[src/rtl/seq_pkg.sv]
// Shared types and default parameters for the "1101" detector chain.
// Used by match_window_counter, sat_counter and their benches.
package seq_pkg;

  typedef enum logic {
    IDLE = 1'b0,
    RUN  = 1'b1
  } state_t;

  localparam int DEF_WIN    = 16;
  localparam int DEF_THRESH = 3;
  localparam int DEF_TW     = 16;

endpackage

[src/rtl/sat_counter.sv]
// Saturating up-counter with asynchronous active-low reset and synchronous clear.
// Once it reaches all-ones it holds that value instead of wrapping.
module sat_counter #(
  parameter int W = 16
) (
  input  logic         clk,
  input  logic         rst,
  input  logic         clear,
  input  logic         inc,
  output logic [W-1:0] count
);

  always_ff @(posedge clk or negedge rst) begin
    if (!rst) begin
      count <= '0;
    end else if (clear) begin
      count <= '0;
    end else if (inc && (count != '1)) begin
      count <= count + W'(1);
    end
  end

endmodule

[src/rtl/match_window_counter.sv]
// Counts detector matches over fixed windows of WIN qualified bits and reports each
// window count over a valid/ready port, with a threshold alarm and a sticky overrun flag.
module match_window_counter
  import seq_pkg::*;
#(
  parameter  int WIN    = DEF_WIN,
  parameter  int THRESH = DEF_THRESH,
  parameter  int TW     = DEF_TW,
  localparam int CW     = $clog2(WIN + 1)
) (
  input  logic          clk,
  input  logic          rst,
  input  logic          en,
  input  logic          clear,
  input  logic          bit_en,
  input  logic          det,
  output logic [CW-1:0] res_count,
  output logic          res_valid,
  input  logic          res_ready,
  output logic          alarm,
  output logic          overrun,
  output logic [TW-1:0] total_hits
);

  state_t        state_q;
  state_t        state_d;
  logic [CW-1:0] bit_cnt;
  logic [CW-1:0] win_hits;
  logic [CW-1:0] final_cnt;
  logic          run_active;
  logic          hit;
  logic          close;

  // Counting only happens on edges where we are already in RUN and stay there.
  assign run_active = (state_q == RUN) && en;
  assign hit        = bit_en & det;
  assign close      = run_active && bit_en && (bit_cnt == CW'(WIN - 1));
  assign final_cnt  = win_hits + CW'(hit);

  always_comb begin
    state_d = state_q;
    case (state_q)
      IDLE:    if (en)  state_d = RUN;
      RUN:     if (!en) state_d = IDLE;
      default: state_d = IDLE;
    endcase
  end

  always_ff @(posedge clk or negedge rst) begin
    if (!rst) begin
      state_q <= IDLE;
    end else if (clear) begin
      state_q <= IDLE;
    end else begin
      state_q <= state_d;
    end
  end

  always_ff @(posedge clk or negedge rst) begin
    if (!rst) begin
      bit_cnt   <= '0;
      win_hits  <= '0;
      res_count <= '0;
      res_valid <= 1'b0;
      alarm     <= 1'b0;
      overrun   <= 1'b0;
    end else if (clear) begin
      bit_cnt   <= '0;
      win_hits  <= '0;
      res_count <= '0;
      res_valid <= 1'b0;
      alarm     <= 1'b0;
      overrun   <= 1'b0;
    end else begin
      if (res_valid && res_ready) begin
        res_valid <= 1'b0;
      end
      if (run_active && bit_en) begin
        if (close) begin
          bit_cnt  <= '0;
          win_hits <= '0;
          alarm    <= (32'(final_cnt) >= $unsigned(THRESH));
          // A result that lands while the previous one is stuck is lost.
          if (!res_valid || res_ready) begin
            res_count <= final_cnt;
            res_valid <= 1'b1;
          end else begin
            overrun <= 1'b1;
          end
        end else begin
          bit_cnt  <= bit_cnt + CW'(1);
          win_hits <= final_cnt;
        end
      end else if (!run_active) begin
        bit_cnt  <= '0;
        win_hits <= '0;
      end
    end
  end

  sat_counter #(
    .W(TW)
  ) u_total (
    .clk   (clk),
    .rst   (rst),
    .clear (clear),
    .inc   (run_active & hit),
    .count (total_hits)
  );

endmodule

[config.mk]
export PLATFORM = ihp-sg13g2
export DESIGN_NAME = match_window_counter
export DESIGN_NICKNAME = d
export VERILOG_FILES = /design/src/rtl/seq_pkg.sv /design/src/rtl/sat_counter.sv /design/src/rtl/match_window_counter.sv
export SDC_FILE = /design/constraint.sdc
export NUM_CORES = 1
export LEC_CHECK = 0
export BUFFER_PORTS_ARGS = -buffer_cell sg13g2_buf_4
export CAP_MARGIN = 20
export CORE_MARGIN = 20
export CORE_UTILIZATION = 57
export DETAILED_ROUTE_END_ITERATION = 10
export GPL_TIMING_DRIVEN = 0
export PLACE_DENSITY = 0.91
export SLEW_MARGIN = 15
export SYNTH_ARGS = -nofsm -noshare
export SYNTH_HDL_FRONTEND = slang
export SYNTH_SLANG_ARGS = --single-unit
export TNS_END_PERCENT = 20
[constraint.sdc]
create_clock -name clk -period 2.8 [get_ports clk]
set_clock_uncertainty 0.2 [all_clocks]
set_input_delay 0.14 -clock clk [delete_from_list [all_inputs] [get_ports clk]]
set_output_delay 0.14 -clock clk [all_outputs]
set_load 0.02 [all_outputs]
======== After elaboration in Yosys (flattened, before gate mapping) ========
Cells that the tools add are included.
operators by class
  add/subtract/negate cells ............... 3
  $mul .................................... 0
  divide/modulo/power cells ............... 0
  order comparisons ....................... 1
  equal/unequal tests ..................... 4
  shift operators ......................... 0
  multiplexer cells ....................... 27
  bitwise logic cells ..................... 2
  reductions and logical operators ........ 14
operators with widths
  kind                     number
  $mux W5                  11
  $mux W16                 2
  $add A16 B1 Y16 const B  1
  $ne A16 B16 Y1 const B   1
  $mux W1                  14
  $reduce_bool A2 Y1       4
  $reduce_and A3 Y1        2
  $add A5 B1 Y5            1
  $add A5 B1 Y5 const B    1
  $eq A5 B4 Y1 const B     1
  $ge A5 B2 Y1 const B     1
  $logic_and A1 B1 Y1      5
  $ne A3 B2 Y1 const B     1
  $and A1 B1 Y1            2
  $ne A2 B2 Y1 const B     1
  $reduce_and A2 Y1        1
  $logic_not A1 Y1         1
  $logic_or A1 B1 Y1       1
storage, ports and cells
  register bits ........................... 35
  latch bits .............................. 0
  bits in writable memories ............... 0
  memory bits (read-only) ................. 0
  bits of input ports ..................... 7
  output and inout bits ................... 24
  word-level logic and storage cells ...... 59
  memories ................................ 0

======== Logic depth before layout (Yosys ltp) ========
Gate-level depths: netlist (run 1).
  depth in word-level cells ............... 6
  gate-level depth with buffers ........... 6
  gate-level depth less buffers ........... 4

======== Hierarchy ========
From an unflattened synthesis (run 1), not the netlist that was laid out.
second synthesis, totals
  cell total of the unflattened synthesis .. 205
  area total of the unflattened synthesis .. 3316.6 sq um
by module, submodules not included
  module                times used  cells an instance  area an instance (sq um)  sequential area each (sq um)
  match_window_counter  1           116                1850.6                    930.8
  sat_counter           1           89                 1466.0                    783.8

======== Worst setup path before layout (run 1) ========
Ideal clock, no wire load.
  path type ............................... register to register
  start ................................... register u_total.count[5]
  end ..................................... register u_total.count[11]
  library setup time ...................... 0.122 ns
  arrival ................................. 1.005 ns
  data required time ...................... 2.478 ns
  path slack .............................. 1.473 ns
  cell stages (with the launch flop) ...... 5
  path buffers ............................ 0
  clock period less this slack ............ 1.327 ns
  cells stage by stage .................... dfrbpq_1 -> nand4_1 -> nand3b_1 -> nor3_1 -> mux2_1
on the way
  word-level cells in the longest chain between the ends .. 3
  elaborated cells on any way between the ends .. 6
  classes of those cells .................. add/sub (1); eq/ne (1); mux (2); reduce/logical (2)
ends and longest elaborated chain
  element                                            RTL line                              RTL
  start: declaration                                 sat_counter.sv:10                     output logic [W-1:0] count
  start signal: assignment                           sat_counter.sv:19                     count <= count + W'(1);
  $add A16 B1 Y16 or $ne A16 B16 Y1 (tied branches)  sat_counter.sv:19, sat_counter.sv:18
  $mux W16 or $logic_and A1 B1 Y1 (tied branches)    sat_counter.sv:18                     end else if (inc && (count != '1)) begin
  $mux W16 or $reduce_bool A2 Y1 (tied branches)     n/a
Parallel ways exist; a longest one is shown, timed or not. The select of a mux whose other input is x is not followed.
A chain may end at the register's enable or synchronous reset.

======== Final worst setup path (run 1) ========
  start ................................... register u_total.count[4]
  end ..................................... register u_total.count[6]
Same word-level chain as after synthesis.

==> flow_summary.yaml, run 1 <==
timing:
  slew_headroom_pct: 88.7
  setup_viol: 0
  tns_ps: 0
  period_needed_ps: 1580
  hold_viol: 0
  final_max_slew_viol_count: 0
  drv_fanout: 0
  worst_pin_slew_ps: 283
  rsz0062_at_grt: "false"
  period_share_pct: 56.6
  fmax_mhz: 631
floorplanning:
  boundaryPins: 31
  fp.dieH_um: 118
  rows: 19
  coreArea_um2: 5580
  die_w_um: 118
  initial_core_util_pct: 62.2
  dieArea_um2: 13900
  taps: 0
detailed_routing:
  num_vias: 1719
  wl_per_cell_um: 24.9
  first_pass_iters: 4
  post-route-drc-count: 0
  drt_wl_total_um: 6560
  drtIter0Drc: 108
  ant_nets: 0
  viasPerCell: 6.54
synthesis:
  syn_area_per_cell_um2: 16.8
  synth.top_cell.area_share_pct: 49.4
  syn-instance-count: 207
  yosys.area.top_type: "dfrbpq_1"
  syn-cell-area_um2: 3470
  ys_warn_count: 1
  yosys-top-cells-area: "dfrbpq_1, a21oi_1, mux2_1, nor2_1, nor2b_1"
  ys_ff_latch: 35
  synth_cell_types: 30
  ys_seq_area_share_pct: 49.4
  synth_nets: 214
global_routing:
  grt_pass1_wl_um: 10800
  grt_start_max_net_pins: 9
  grt_overflow: 0
  antenna_found_initial: 0
  grt_pass1_vias: 1718
  grt_usage_pct: 6.96
min_path:
  min_path_type: "in -> reg"
layout:
  synthToLayoutAreaGrowth_pct: 19.7
  fin_nets: 267
  layout-drive-gt1-share_pct: 16.0
  final_area_um2: 4160
  diodes: 0
clocking:
  clock_sinks: 35
  cts-root-buf: "buf_4"
  clk_latency_ps: 220
  clkTransAtPathRegs_ps: 40
  cts_tree: "built"
  cts_buffer_depth: 2
  cts_buffers: 9
  h-tree-depth: 3
  cts-hold-fix-buffers: 2
  cts_setup_buffers: 0
  post_cts_resized: 0
critical_path:
  startpoint_type: "flop"
  required_ps: 2710
  critPathCaptureType: "flop"
  criticalPathCategory: "reg -> reg"
  cpMostUsedCell: "buf_1"
  crit_path_max_incr_delay_ps: 240
  critPathMaxFanout: 8
  cpMaxStageDelayCell: "nand4_1"
  cp.arrival_ps: 1490
  crit_chain: "buf_4 -> buf_1 -> nand4_1 -> nor3_2 -> buf_1 -> nor3_1 -> mux2_1"
place:
  numPortBuffers: 28
  dpl-instance-area_um2: 3970
  dp_hpwl_um: 5010
  gp_congestion: 0.482
power_and_ir_drop:
  combPwrFrac_pct: 3.6
  p_leak_uw: 0.111
  p_clk_share_pct: 25.5
  internal_power_uw: 811
  switching_share_pct: 15.0
  vdd_drop_max_v: 0.00231
  total_power_uw: 954
  seq_power_share_pct: 71.0
  powerDensity_nw_per_um2: 230
  power_switching_uw: 143
status:
  outcome: "complete, no violations"
job:
  maxCapViolations: 0
cell usage after synthesis, drive strengths merged:
library cell  count
a221oi            1
nand2            15
xnor2             4
mux2             10
nor4              4
xor2              3
a22oi             1
nand3b            2
and2              2
or3               4
o21ai            12
buf               8
nand2b            2
or4               2
a21oi            24
nor2             18
nand4             9
and4              8
and3              1
nand3             7
inv               7
a21o              4
dfrbpq           35
nor2b            13
nor3             11
logic make-up after synthesis:
family / synth area share [%]
AND/OR/NAND/NOR: 27.4
AO/OA/AOI/OAI: 11.6
flip-flops: 49.4
multiplexers: 5.22
XOR/XNOR: 2.93
buffers and inverters: 3.50
worst max-delay path: cells and delay by family (launching register included):
| kind | cells | cell delay, ps |
|---|---|---|
| buffers and inverters | 3 | 460 |
| flip-flops | 1 | 190 |
| multiplexers | 1 | 140 |
| AND/OR/NAND/NOR | 3 | 480 |
state kept, by name, indices dropped and copies added, names as in the netlist:
name,count
u_total.count,16
bit_cnt,5
res_count,5
win_hits,5
alarm,1
overrun,1
res_valid,1
state_q,1
layout by cell type (no fill, tap or decap), drive strengths merged, types with 2 or more instances in the layout:
master / n
a21o: 4
xnor2: 4
xor2: 3
nand3: 7
nor3: 11
nor4: 4
and2: 2
inv: 12
nand3b: 2
a21oi: 24
nand2b: 2
nor2: 18
or4: 2
or3: 4
dlygate4sd3: 2
dfrbpq: 35
mux2: 10
buf: 57
o21ai: 12
and4: 8
nand2: 15
nor2b: 13
nand4: 9
final timing paths:
path,cells past startpoint,slack [ps],startpoint,end
max,7,1220,u_total.count[4],u_total.count[6]
max reg2reg,7,1220,u_total.count[4],u_total.count[6]
min in group asynchronous,2,150,rst,res_valid
min,4,30,bit_en,win_hits[2]
max in group asynchronous,4,1670,rst,u_total.count[3]
min reg2reg,2,70,bit_cnt[4],bit_cnt[4]
routing by layer:
metal | track usage (%) | up-vias | wire length [um]
Metal3 | 10.2 | 54 | 2900
Metal5 | 0 | - | 0
Metal1 | - | 882 | -
Metal4 | 0 | 0 | 173
Metal2 | 18.7 | 783 | 3490
metrics by stage:
step	setup WS [ps]	hold slack, ps	utilization [%]	instances
CTS	1250	15.7	74.4	263
detailed placement	1270	60.5	71.0	247
floorplan	1470	30.1	-	207
global route	1130	19.3	74.4	263
global placement	1380	58.6	69.5	235
finish	1220	25.4	74.4	263
power by group through the flow:
stage	Combinational [uW]	Sequential, uW	Clock [uW]
after floorplan	13.7	686	0
after global placement	27.7	685	0
after detailed placement	32.2	685	0
after CTS	34.2	677	248
after global routing	37.3	676	269
final	34.2	677	243
cell type report:
type                    count  area [um^2]
plain buffers               8         83.5
clock buffers               9          131
clock inverters             5         27.2
fillers                   258         1430
inverters                   7         38.1
multi-input cells         157         1640
flip-flops and latches     35         1710
repair buffers             42          526
Note: power is estimated with default switching activity, not from simulation.
==> run 2: changes to the inputs <==
--- a/config.mk
+++ b/config.mk
@@ -8,10 +8,10 @@
 export BUFFER_PORTS_ARGS = -buffer_cell sg13g2_buf_4
 export CAP_MARGIN = 20
 export CORE_MARGIN = 20
-export CORE_UTILIZATION = 57
+export CORE_UTILIZATION = 51
 export DETAILED_ROUTE_END_ITERATION = 10
 export GPL_TIMING_DRIVEN = 0
-export PLACE_DENSITY = 0.91
+export PLACE_DENSITY = 0.87
 export SLEW_MARGIN = 15
 export SYNTH_ARGS = -nofsm -noshare
 export SYNTH_HDL_FRONTEND = slang
==> constraint.sdc (replaced) <==
create_clock -name clk -period 1.4 [get_ports clk]
set_clock_uncertainty 0.2 [all_clocks]
set_input_delay 0.07 -clock clk [delete_from_list [all_inputs] [get_ports clk]]
set_output_delay 0.07 -clock clk [all_outputs]
set_load 0.02 [all_outputs]
==> flow_summary.yaml, run 2 (same netlist as run 1, synthesis figures left out) <==
status:
  outcome: "complete, no violations"
detailed_routing:
  post-route-drc-count: 0
  viasPerCell: 6.37
  metal2_length_um: 3690
  num_vias: 1777
  dr_wl_metal3_um: 2930
  route.metal4.wl_um: 320
  first_pass_iters: 4
  drtIter0Drc: 70
  drt_wl_total_um: 6940
  wl_per_cell_um: 24.9
  ant_nets: 0
power_and_ir_drop:
  p_leak_uw: 0.163
  p_clk_share_pct: 25.2
  internal_power_uw: 1630
  total_power_uw: 1910
  vdd_drop_max_v: 0.00308
  switching_share_pct: 14.7
  combPwrFrac_pct: 4.0
  seq_power_share_pct: 70.8
  powerDensity_nw_per_um2: 432
  power_switching_uw: 281
global_routing:
  grt_start_max_net_pins: 9
  antenna_found_initial: 0
  grt_pass1_wl_um: 10700
  grt_usage_pct: 6.20
  grt_overflow: 0
  grt_pass1_vias: 1761
clocking:
  clkTransAtPathRegs_ps: 40
  h-tree-depth: 3
  cts_tree: "built"
  cts_buffers: 9
  cts_buffer_depth: 2
  cts-root-buf: "buf_4"
  clock_sinks: 35
  clk_latency_ps: 220
timing:
  worst_pin_slew_ps: 229
  drv_fanout: 0
  final_max_slew_viol_count: 0
  hold_viol: 0
  tns_ps: 0
  period_share_pct: 98.0
  fmax_mhz: 729
  setup_viol: 0
  period_needed_ps: 1370
  rsz0062_at_grt: "true"
  slew_headroom_pct: 90.9
job:
  maxCapViolations: 0
critical_path:
  cpMostUsedCell: "buf_1"
  startpoint_type: "input port"
  critPathMaxFanout: 8
  crit_chain: "dlygate4sd3_1 -> buf_1 -> buf_1 -> buf_2 -> buf_1 -> buf_1 -> nor3_1"
  critPathCaptureType: "flop"
  criticalPathCategory: "in -> reg"
  crit_path_max_incr_delay_ps: 340
  cp.arrival_ps: 1270
  cpMaxStageDelayCell: "dlygate4sd3_1"
  required_ps: 1300
floorplanning:
  die_w_um: 123
  boundaryPins: 31
  dieArea_um2: 15000
  taps: 0
  coreArea_um2: 6520
  fp.dieH_um: 123
  rows: 21
  initial_core_util_pct: 53.3
layout:
  final_cell_mix: "buf_4, dfrbpq_1, a21oi_1"
  fin_nets: 283
  synthToLayoutAreaGrowth_pct: 27.4
  largest_register_ffs: 16
  layout_commonest_cell: "buf_4"
  top_register: "u_total.count"
  fillers: 292
  layout-drive-gt1-share_pct: 23.3
  diodes: 0
  final_core_util_pct: 67.9
  final_area_um2: 4430
place:
  dpl-instance-area_um2: 3970
  dp_hpwl_um: 4910
  gp_congestion: 0.511
  numPortBuffers: 28
min_path:
  min_path_type: "in -> async"
==> run 2: cell types whose count changed in the layout (fill, tap and decap cells not counted), sizes merged <==
cell / change
dlygate4sd3: +5
buf: +11
==> run 2: stage by stage <==
stage | hold slack [ps] | worst slack [ps] | instances
floorplan | -39.9 | 73.4 | 207
global placement | 42.0 | -43.4 | 235
detailed placement | 46.8 | -130 | 247
CTS | 0.303 | -15.7 | 274
global route | 21.9 | -25.0 | 279
finish | 8.89 | 28.0 | 279
==> run 2: worst paths after layout <==
kind,startpoint,end,slack (ps),cells after the start
setup / recovery,clear,u_total.count[13],30,7
hold / removal,rst,win_hits[4],9,2
setup reg to reg,state_q,u_total.count[6],60,5
hold reg to reg,bit_cnt[4],bit_cnt[4],80,2
max in group asynchronous,rst,u_total.count[1],430,4
min in group clk,en,res_count[2],40,5
==> run 2: worst max-delay path, delay by kind of cell <==
family,cells,cell delay [ps]
buffers and inverters,6,1110
AND/OR/NAND/NOR,1,90
==> run 2: power groups by stage <==
stage                     combinational [uW]  clock, uW  sequential (uW)
after CTS                               74.8        491             1350
after detailed placement                62.6          0             1370
after global placement                  55.6          0             1370
after floorplan                         27.3          0             1370
final                                   76.0        482             1360
after global routing                    83.0        533             1350
==> run 2: cell type report <==
cell class	count	area, um^2	share of cell area, %
buffer	8	83.5	1.89
clock buffer	9	131	2.95
clock inverter	5	27.2	0.615
inverter	7	38.1	0.861
multi-input combinational	157	1670	37.8
sequential	35	1730	39.0
timing repair buffer	58	744	16.8
==> run 2: timing repair <==
| item | 4_1_cts | 5_1_grt |
|---|---|---|
| gates resized for setup | 11 | 10 |
| pin swaps | 8 | 6 |
| setup buffers | 6 | 5 |
| endpoints found under the setup margin | 17 | 24 |
| hold buffers | 7 | 0 |
| endpoints found under the hold margin | 11 | 0 |
==> run 2: metal layers <==
| metal | vias to the layer above | GRT usage, % | share of wire (%) |
|---|---|---|---|
| Metal3 | 66 | 9.82 | 42 |
| Metal2 | 797 | 15.7 | 53 |
| Metal5 | - | 0 | 0 |
| Metal1 | 914 | - | - |
| Metal4 | 0 | 0 | 4.6 |
==> run 3: changes to the inputs <==
--- a/config.mk
+++ b/config.mk
@@ -7,8 +7,10 @@
 export LEC_CHECK = 0
 export BUFFER_PORTS_ARGS = -buffer_cell sg13g2_buf_4
 export CAP_MARGIN = 20
+export CELL_PAD_IN_SITES_DETAIL_PLACEMENT = 0
+export CELL_PAD_IN_SITES_GLOBAL_PLACEMENT = 1
 export CORE_MARGIN = 20
-export CORE_UTILIZATION = 51
+export CORE_UTILIZATION = 41
 export DETAILED_ROUTE_END_ITERATION = 10
 export GPL_TIMING_DRIVEN = 0
 export PLACE_DENSITY = 0.87
==> flow_summary.yaml, run 3 (same netlist as run 1, synthesis figures left out) <==
status:
  outcome: "complete, no violations"
layout:
  multi_input_area_um2: 1670
  layout_commonest_cell: "buf_4"
  fin_nets: 286
  fillers: 452
  layout-drive-gt1-share_pct: 22.0
  synthToLayoutAreaGrowth_pct: 27.1
  top_register: "u_total.count"
  seq_area_um2: 1720
  final_cell_mix: "buf_4, dfrbpq_1, buf_1"
  largest_register_ffs: 16
  diodes: 0
clocking:
  clock_sinks: 35
  h-tree-depth: 3
  clkTransAtPathRegs_ps: 40
  cts-root-buf: "buf_4"
  cts_buffers: 9
  cts_tree: "built"
  clk_latency_ps: 230
  cts_buffer_depth: 2
floorplanning:
  coreArea_um2: 7970
  taps: 0
  dieArea_um2: 17400
  initial_core_util_pct: 43.6
  rows: 23
  boundaryPins: 31
  die_w_um: 132
  fp.dieH_um: 132
detailed_routing:
  wl_per_cell_um: 24.4
  viasPerCell: 6.13
  ant_nets: 0
  num_vias: 1730
  first_pass_iters: 4
  drtIter0Drc: 94
  post-route-drc-count: 0
  drt_wl_total_um: 6870
global_routing:
  antenna_found_initial: 0
  grt_start_max_net_pins: 9
  grt_pass1_vias: 1852
  grt_pass1_wl_um: 11300
  grt_usage_pct: 5.70
  grt_overflow: 0
timing:
  fmax_mhz: 727
  holdWs_ps: 19.7
  worst_pin_slew_ps: 235
  drv_fanout: 0
  slew_headroom_pct: 90.6
  setup_viol: 0
  tns_ps: 0
  final_max_slew_viol_count: 0
  hold_viol: 0
  period_needed_ps: 1370
  period_share_pct: 98.2
critical_path:
  critPathMaxFanout: 8
  startpoint_type: "input port"
  r2r_slack_ps: 40
  critPathLaunch: "clear"
  criticalPathCategory: "in -> reg"
  required_ps: 1280
  r2r-start: "state_q"
  critPathCaptureType: "flop"
  cp.arrival_ps: 1260
place:
  gp_congestion: 0.484
  dp_hpwl_um: 4900
  numPortBuffers: 28
power_and_ir_drop:
  vdd_drop_max_v: 0.00472
  powerDensity_nw_per_um2: 436
  p_leak_uw: 0.247
min_path:
  min_path_type: "in -> reg"
  hp-start: "bit_en"
job:
  maxCapViolations: 0
## run 3: cell type report
class | count | area share [%]
Multi-Input combinational cell | 157 | 37.9
Timing Repair Buffer | 61 | 16.7
Clock buffer | 9 | 2.96
Buffer | 8 | 1.89
Inverter | 7 | 0.863
Clock inverter | 5 | 0.617
Sequential cell | 35 | 39.1
## run 3: what timing repair did
action,in CTS,in global routing
setup buffers,6,8
endpoints found under the setup margin,13,24
resized for setup,7,12
hold endpoints to repair,13,0
pin swaps,5,6
hold buffers,6,0
## run 3: per-stage QoR
stage	total power (uW)	setup WS, ps	cell area [um^2]	cells	util [%]
final	1930	25.3	4410	282	55.4
after floorplan	1400	73.4	3470	207	-
after global placement	1430	-75.9	3880	235	48.7
after CTS	1930	-34.0	4290	274	53.9
after global routing	1980	-46.8	4410	282	55.4
after detailed placement	1440	-147	3970	248	49.9
## run 3: worst max-delay path, cell delays in order
cell           delay, ps
dlygate4sd3_1        360
buf_1                150
buf_1                120
buf_2                140
buf_1                100
buf_1                160
nor3_1               160
## run 3: worst paths after layout
| check | endpoint | cells after the start |
|---|---|---|
| worst min register to register | overrun | 2 |
| min in group asynchronous | win_hits[4] | 3 |
| max in group asynchronous | u_total.count[1] | 5 |
| worst min-delay path | bit_cnt[0] | 4 |
| worst max register to register | u_total.count[11] | 5 |
| worst max-delay path | u_total.count[13] | 7 |
## run 3: report_power, final
part           switching [uW]  internal [uW]
clock network             247            246
logic                    44.8           32.0
registers                2.53           1350
total                     295           1630
## run 3: metal layers
metal / track usage (%) / share of wire [%] / vias to the layer above / wire (um)
Metal5: 0 / 0 / - / 0
Metal4: 0 / 1.9 / 0 / 131
Metal3: 8.66 / 43 / 24 / 2960
Metal2: 15.0 / 55 / 787 / 3780
Metal1: - / - / 919 / -
